File: config.mk
export PLATFORM = asap7
export DESIGN_NAME = ct_pt_add_stream
export DESIGN_NICKNAME = d
export VERILOG_FILES = /design/src/rtl/ct_pt_add_stream.sv
export SDC_FILE = /design/constraint.sdc
export NUM_CORES = 2
export LEC_CHECK = 0
export CORE_MARGIN = 1
export CORE_UTILIZATION = 60
export CORNER = TC
export DETAILED_ROUTE_END_ITERATION = 16
export DONT_BUFFER_PORTS = 1
export PLACE_DENSITY = 0.89
export RECOVER_POWER = 50
export SKIP_LAST_GASP = 1
export SYNTH_ARGS = -nofsm -noshare
export SYNTH_HDL_FRONTEND = slang
export SYNTH_SLANG_ARGS = --single-unit
export TNS_END_PERCENT = 30
File: constraint.sdc
# times in ps, capacitances in fF
create_clock -name clk -period 2790 [get_ports clk]
set_input_delay 0 -clock clk [delete_from_list [all_inputs] [get_ports clk]]
set_output_delay 0 -clock clk [all_outputs]
set_load 1 [all_outputs]
File: src/rtl/ct_pt_add_stream.sv
// ---------------------------------------------------------------------------
// ct_pt_add_stream
//
// Sequential ciphertext + plaintext add/subtract engine. For every slot i it
// produces A'[i] = A[i] mod q and B'[i] = (B[i] +/- DELTAP*Gamma[i]) mod q,
// handling LANES slots per clock over N/LANES beats.
//
// Ports:
//   clk, rst        rising-edge clock, synchronous active-high reset
//   in_valid        A, B, Gamma and mode are presented
//   in_ready        engine idle and able to take a new ciphertext
//   in_mode         0 = add, 1 = subtract
//   in_a/in_b       ciphertext slots, N x W packed, slot i at [i*W +: W]
//   in_gamma        plaintext slots, same packing
//   out_valid       result available, held until out_ready
//   out_ready       downstream consumes the result
//   out_a/out_b     canonical result slots in [0, q)
//   out_noncanon    some input A or B slot of this result was >= q
// ---------------------------------------------------------------------------
module ct_pt_add_stream #(
    parameter int N      = 8,
    parameter int W      = 16,
    parameter int LANES  = 2,
    parameter int QP     = 7710,
    parameter int DELTAP = 30
) (
    input  logic           clk,
    input  logic           rst,
    input  logic           in_valid,
    output logic           in_ready,
    input  logic           in_mode,
    input  logic [N*W-1:0] in_a,
    input  logic [N*W-1:0] in_b,
    input  logic [N*W-1:0] in_gamma,
    output logic           out_valid,
    input  logic           out_ready,
    output logic [N*W-1:0] out_a,
    output logic [N*W-1:0] out_b,
    output logic           out_noncanon
);

    localparam int BEATS = N / LANES;
    localparam int BW    = (BEATS > 1) ? $clog2(BEATS) : 1;

    localparam logic [W-1:0]   QW   = W'(QP);
    localparam logic [2*W-1:0] QW2  = (2*W)'(QP);
    localparam logic [2*W-1:0] DW2  = (2*W)'(DELTAP);
    localparam logic [BW-1:0]  LAST = BW'(BEATS - 1);

    // Reject configurations the datapath cannot represent correctly.
    generate
        if (LANES < 1 || (N % LANES) != 0 || QP < 2 ||
            longint'(QP) >= (longint'(1) << W) || DELTAP >= QP) begin : gParamCheck
            $error("ct_pt_add_stream: illegal parameter combination");
        end
    endgenerate

    typedef enum logic [1:0] {
        IDLE,
        RUN,
        DONE
    } state_t;

    state_t         state_q, state_d;
    logic [BW-1:0]  beat_q, beat_d;
    logic [N*W-1:0] aReg_q, aReg_d;
    logic [N*W-1:0] bReg_q, bReg_d;
    logic [N*W-1:0] gReg_q, gReg_d;
    logic           mode_q, mode_d;
    logic           ncAcc_q, ncAcc_d;
    logic [N*W-1:0] outA_q, outA_d;
    logic [N*W-1:0] outB_q, outB_d;
    logic           outNc_q, outNc_d;

    logic [W-1:0]     laneA [LANES];
    logic [W-1:0]     laneB [LANES];
    logic [LANES-1:0] laneNc;

    // Per-lane modular arithmetic on the slots selected by the current beat.
    // The subtract path adds q before subtracting when b < p so the result
    // never goes negative; b + (q - p) stays below q because b < p.
    always_comb begin : laneMath
        logic [W-1:0]   aIn, bIn, gIn, bMod, pMod;
        logic [2*W-1:0] prod;
        logic [W:0]     sum;
        int             slot;
        laneA  = '{default: '0};
        laneB  = '{default: '0};
        laneNc = '0;
        aIn    = '0;
        bIn    = '0;
        gIn    = '0;
        bMod   = '0;
        pMod   = '0;
        prod   = '0;
        sum    = '0;
        slot   = 0;
        for (int l = 0; l < LANES; l++) begin
            slot      = int'(beat_q) * LANES + l;
            aIn       = aReg_q[slot*W +: W];
            bIn       = bReg_q[slot*W +: W];
            gIn       = gReg_q[slot*W +: W];
            laneNc[l] = (aIn >= QW) || (bIn >= QW);
            laneA[l]  = aIn % QW;
            bMod      = bIn % QW;
            prod      = {{W{1'b0}}, gIn} * DW2;
            pMod      = W'(prod % QW2);
            if (!mode_q) begin
                sum = {1'b0, bMod} + {1'b0, pMod};
                if (sum >= {1'b0, QW}) begin
                    sum = sum - {1'b0, QW};
                end
                laneB[l] = sum[W-1:0];
            end else if (bMod >= pMod) begin
                laneB[l] = bMod - pMod;
            end else begin
                laneB[l] = bMod + (QW - pMod);
            end
        end
    end

    // Next-state logic. IDLE captures the whole ciphertext so later port
    // changes cannot disturb it; RUN writes one beat of slots per cycle and
    // folds that beat's non-canonical flags into the accumulator; the final
    // beat's flags are included directly when publishing out_noncanon.
    always_comb begin : fsmNext
        int slot;
        state_d = state_q;
        beat_d  = beat_q;
        aReg_d  = aReg_q;
        bReg_d  = bReg_q;
        gReg_d  = gReg_q;
        mode_d  = mode_q;
        ncAcc_d = ncAcc_q;
        outA_d  = outA_q;
        outB_d  = outB_q;
        outNc_d = outNc_q;
        slot    = 0;
        case (state_q)
            IDLE: begin
                if (in_valid && in_ready) begin
                    aReg_d  = in_a;
                    bReg_d  = in_b;
                    gReg_d  = in_gamma;
                    mode_d  = in_mode;
                    beat_d  = '0;
                    ncAcc_d = 1'b0;
                    state_d = RUN;
                end
            end
            RUN: begin
                for (int l = 0; l < LANES; l++) begin
                    slot                  = int'(beat_q) * LANES + l;
                    outA_d[slot*W +: W]   = laneA[l];
                    outB_d[slot*W +: W]   = laneB[l];
                end
                ncAcc_d = ncAcc_q | (|laneNc);
                if (beat_q == LAST) begin
                    outNc_d = ncAcc_q | (|laneNc);
                    state_d = DONE;
                end else begin
                    beat_d = beat_q + 1'b1;
                end
            end
            DONE: begin
                if (out_ready) begin
                    state_d = IDLE;
                end
            end
            default: begin
                state_d = IDLE;
            end
        endcase
    end

    // State register. Reset aborts any transaction and clears results so no
    // partially computed ciphertext can be mistaken for a valid one.
    always_ff @(posedge clk) begin
        if (rst) begin
            state_q <= IDLE;
            beat_q  <= '0;
            aReg_q  <= '0;
            bReg_q  <= '0;
            gReg_q  <= '0;
            mode_q  <= 1'b0;
            ncAcc_q <= 1'b0;
            outA_q  <= '0;
            outB_q  <= '0;
            outNc_q <= 1'b0;
        end else begin
            state_q <= state_d;
            beat_q  <= beat_d;
            aReg_q  <= aReg_d;
            bReg_q  <= bReg_d;
            gReg_q  <= gReg_d;
            mode_q  <= mode_d;
            ncAcc_q <= ncAcc_d;
            outA_q  <= outA_d;
            outB_q  <= outB_d;
            outNc_q <= outNc_d;
        end
    end

    assign in_ready     = (state_q == IDLE) && !rst;
    assign out_valid    = (state_q == DONE);
    assign out_a        = outA_q;
    assign out_b        = outB_q;
    assign out_noncanon = outNc_q;

endmodule

# Word-level counts from Yosys, hierarchy flattened
# Index checks and enable logic that the tools add are counted.
[classes] shift=12 n_lt_le_gt_ge=8 div_mod_pow=6 multipliers=2 bitwise=1 n_eq_ne=7 n_reduce_logical=13 add_sub_neg=14 mux=19
[ops] operator="$bwmux W128" n=4
[ops] operator="$shiftx A16 B33 Y128" n=4
[ops] operator="$shiftx A128 B32 Y16" n=3
[ops] operator="$shiftx A128 B8 Y16" n=3
[ops] operator="$shift A16 B33 Y128 const A" n=2
[ops] operator="$mux W16" n=6
[ops] operator="$ge A16 B13 Y1 const B" n=4
[ops] operator="$mod A16 B13 Y16 const B" n=4
[ops] operator="$mod A21 B13 Y32 const B" n=2
[ops] operator="$mul A16 B4 Y20 const B" n=2
[ops] operator="$add A16 B16 Y17" n=2
[ops] operator="$ge A17 B13 Y1 const B" n=2
[ops] operator="$neg A7 Y33" n=1
[ops] operator="$neg A8 Y33" n=1
[ops] operator="$add A16 B16 Y16" n=2
[ops] operator="$ge A16 B16 Y1" n=2
[ops] operator="$sub A13 B16 Y16 const A" n=2
[ops] operator="$sub A16 B13 Y16 const B" n=2
[ops] operator="$sub A16 B16 Y16" n=2
[ops] operator="$mux W2" n=5
[ops] operator="$ne A2 B2 Y1 const B" n=3
[ops] operator="$pmux W2 S3" n=1
[ops] operator="$reduce_and A2 Y1" n=3
[ops] operator="$reduce_and A3 Y1" n=2
[ops] operator="other kinds (15)" n=18
[totals] ff_bits=647 word_cells=92

# Depth between registers and ports, before layout
[depth] depth_word=10 mapped_depth=78 mapped_depth_nobuf=57

# Worst setup path before layout
# OpenSTA, ideal clock, no wires.
[synth_path] kind="register to register" startpoint="reg beat_q[0]" endpoint="reg outB_q[124] (netlist: out_b[124])" setup_slack_ps=276.3 arrival_ps=2492.2 path_stages_with_launch=75 setup_ps=21.5 path_buffers=20 cell_sequence="DFFHQNx1 > BUFx12f > BUFx12f > BUFx2 > BUFx2 > BUFx2 > BUFx2 > BUFx2 > BUFx2 > BUFx2 > BUFx2 > BUFx2 > BUFx2 > BUFx2 > BUFx2 > BUFx2 > OR2x2 > OAI21x1 > (+39 left out) > NAND2x1 > XNOR2x2 > INVx1 > OR2x2 > FAx1 > INVx1 > FAx1 > FAx1 > AND3x1 > AOI221x1 > OA22x2 > MAJx2 > MAJx2 > XNOR2x2 > OR3x1 > AND3x1 > OR3x1 > AOI21x1"
[synth_via] elab_chain_len=10 word_cells_on_any_way=39 classes_between="add/sub (13); mul (2); div (4); order compare (4); shift (8); mux (8)"
[synth_rtl] item="start, declared" line_no="65" source="logic [BW-1:0] beat_q, beat_d;"
[synth_rtl] item="start signal, assigned" line_no="192" source="beat_q <= beat_d;"
[synth_rtl] item="$add A3 B1 Y4 or $shiftx A128 B8 Y16 (tied branches)" line_no="99, 153, 102"
[synth_rtl] item="$shiftx A128 B32 Y16 or $mul A16 B4 Y20 (tied branches)" line_no="102, 106"
[synth_rtl] item="$mul A16 B4 Y20 or $mod A21 B13 Y32 (tied branches)" line_no="106, 107"
[synth_rtl] item="$mod A21 B13 Y32, or another cell as far along" line_no="107" source="pMod = W'(prod % QW2);"
[synth_rtl] item="$add A16 B16 Y17, or another cell as far along" line_no="109" source="sum = {1'b0, bMod} + {1'b0, pMod};"
[synth_rtl] item="$sub A16 B13 Y16, or another cell as far along" line_no="111" source="sum = sum - {1'b0, QW};"
[synth_rtl] item="$mux W16 (on tied branches)" line_no="110, 108, 114"
[synth_rtl] item="$mux W16 or $shiftx A16 B33 Y128 (tied branches)" line_no="108, 155"
[synth_rtl] item="$shiftx A16 B33 Y128 or $bwmux W128 (tied branches)" line_no="155" source="outB_d[slot*W +: W] = laneB[l];"
[synth_rtl] item="$bwmux W128 *" line_no="155"
[synth_rtl] item="end signal, assigned" line_no="199" source="outB_q <= outB_d;"
[synth_rtl] item="end, declared" line_no="72" source="logic [N*W-1:0] outB_q, outB_d;"
# Mark *: on every way between the ends. The rest lies on a longest branch, timed or not.
# A chain may end at the register's enable or synchronous reset.

# Worst setup path in the final report
[layout_path] startpoint="reg beat_q[1]" endpoint="reg outB_q[60] (netlist: out_b[60])"
# Same word-level chain as after synthesis.

==> flow_metrics.py <==
metrics = {
    "setup_path": {
        "cp-start-kind": "register",
        "crit_fanout": 40,
        "cp_data_arrival_time_ps": 2744,
        "crit_path_max_incr_delay_ps": 191,
        "cp_slowest_cell": "DFFHQNx1",
        "endpoint_kind": "register",
        "required_ps": 2871,
        "crit_type": "reg2reg",
    },
    "placement": {
        "globalplace.congestion": 0.632,
        "port_buffers": 0,
        "place_area_um2": 711,
        "dpl.cell_count": 5922,
        "hpwl_um": 13600,
    },
    "finish": {
        "drive_gt1_share_pct": 54.1,
        "fin_area_um2": 897,
        "diodes": 0,
        "nets": 8431,
        "area_delta_synth_final_pct": 23.3,
        "fillers": 3541,
        "stdcell_count": 8321,
    },
    "floorplan": {
        "io_pins": 648,
        "initial_core_util_pct": 60.6,
        "die-area_mm2": 0.00136,
        "row_count": 128,
        "die_w_um": 36.8,
        "core_mm2": 0.00120,
        "dieHeight_um": 36.8,
    },
    "detailed_routing": {
        "drt_wl_total_um": 30400,
        "drt_iter0_drc": 2909,
        "drc_errors": 0,
        "firstDrtPassIters": 6,
        "routed-via-count": 79241,
        "routedWlPerCell_um": 3.66,
        "vias_per_cell": 9.52,
        "routed-wl-m4_um": 5770,
        "drt-m2-wl_um": 6970,
        "drtAntennaViolNets": 0,
        "dr_wl_m3_um": 13700,
    },
    "global_routing": {
        "grt.total_usage_pct": 18.6,
        "grt_overflow": 0,
        "grt_pass1_wl_um": 32100,
        "grt_max_degree": 159,
        "grt_pass1_vias": 56234,
    },
    "clock_network": {
        "path_clk_slew_ps": 49,
        "cts.sinks": 611,
        "clk_path_buf_depth": 3,
        "cts_made_buffers": 35,
        "clk_latency_ps": 118,
        "cts_tree": "done",
        "cts-root-buf": "BUFx8",
        "h-tree-depth": 2,
    },
    "sta": {
        "worst_pin_slew_ps": 854,
        "whs_ps": -12.8,
        "period_share_pct": 95.4,
        "min_period_ps": 2663,
        "finalSetupTns_ps": 0,
        "finalHoldViolations": 14,
        "finalSetupViolations": 0,
        "rsz0062_at_grt": "false",
        "maxSlewViolCount": 509,
        "slew_headroom_pct": -167,
        "fmax_mhz": 376,
        "clock_skew_ps": 26.0,
    },
    "logic_synthesis": {
        "yosys_register_bits": 611,
        "ys_types": 60,
        "synth_area_um2": 728,
        "ys_warn_count": 1,
        "synth_area_leaders": "DFFHQNx1 24%, OAI21x1 8.4%, OA21x2 8.4%, XNOR2x2 5.6%, OA211x2 4.9%",
        "async_reset_ff_share_pct": 0,
        "yosysMostFrequentCell": "DFFHQNx1",
        "yosysTopAreaCellShare_pct": 24.5,
        "yosys.area.top_type": "DFFHQNx1",
        "avgSynthCellArea_um2": 0.123,
        "seq_area_frac_synth_pct": 24.5,
        "synth.top_cells.by_count": "611 x DFFHQNx1, 598 x OA21x2, 564 x INVx1",
        "syn_inst": 5929,
        "synth_ff_type": "DFFHQNx1",
    },
    "status": {
        "status": "finished with violations",
        "violations": "hold timing, capacitance limit, slew limit",
    },
    "worst_hold_path": {
        "min_path_type": "in2reg",
    },
    "flow_run": {
        "maxCapViolations": 3,
    },
}
[kinds of logic after synthesis]
group	share of synthesized area, %
fa+ha+maj	3.16
flops	24.5
simple gates	20.8
compound gates	35.7
xor+xnor	7.99
other cells	0.00601
buf+inv	7.82
[critical path, delay by kind of cell, from the launching register on]
family / cells / cell delay, ps
adders and majority gates: 7 / 386
and+or+nand+nor: 13 / 492
DFF: 1 / 191
buffers and inverters: 4 / 159
xor gates and xnor gates: 5 / 251
AOI/OAI and AO/OA: 24 / 1096
[registers in the layout, summed over array words and instances, names as in the netlist]
register,flops
aReg_q,128
bReg_q,128
beat_q,2
gReg_q,128
mode_q,1
ncAcc_q,1
out_a,104
out_b,116
out_noncanon,1
state_q,2
[per-stage QoR]
| step | setup WS (ps) | util (%) |
|---|---|---|
| detailed placement | 397 | 59.2 |
| global placement | 440 | 59.2 |
| finish | 127 | 74.7 |
| floorplan | 276 | - |
| CTS | 383 | 67.7 |
| global route | 112 | 74.7 |
[timing repair]
| item | CTS | global route |
|---|---|---|
| hold endpoints to repair | 442 | 284 |
| hold buffers | 1200 | 1135 |
| setup buffers | 0 | 0 |
| endpoints found under the setup margin | 0 | 0 |
[layout make-up]
class	count	area [um2]	share of cell area [%]
multi-input combinational	4349	493	54.9
sequential	611	178	19.9
timing repair buffer	2371	175	19.5
inverter	571	25.2	2.81
clock buffer	49	13.1	1.46
tap	321	9.36	1.04
clock inverter	13	2.32	0.258
tie	36	1.57	0.176
[final timing paths]
check             startpoint    endpoint  slack, ps  cells after the start
hold / removal      in_b[77]  bReg_q[77]        -13                      7
setup reg to reg   beat_q[1]   out_b[60]        127                     53
hold reg to reg    out_b[51]   out_b[51]         64                      2
setup / recovery   beat_q[1]   out_b[60]        127                     53
[layer usage]
layer	share of wire [%]	vias to the layer above	GRT usage, %
M7	0.93	-	0.495
M6	0.35	113	0.142
M5	12	196	7.62
M4	19	3522	7.64
M3	45	12475	37.5
M2	23	38217	37.9
M1	-	24718	-
[layout by cell type, fill, tap and decap left out, types with 150 or more instances in the layout]
master    netlist  final
BUFx2         341   2349
DFFHQNx1      611    610
OA21x2        598    598
INVx1         564    563
OAI21x1       527    527
NAND2x1       407    407
AO21x1        358    358
OA211x2       308    308
XNOR2x2       256    256
AND2x2        253    253
AND3x1        197    197
OR3x1         162    162
OR2x2         150    150
Power is not shown: default switching activity piles up to over one toggle a cycle in this logic, so the estimate is an artifact.
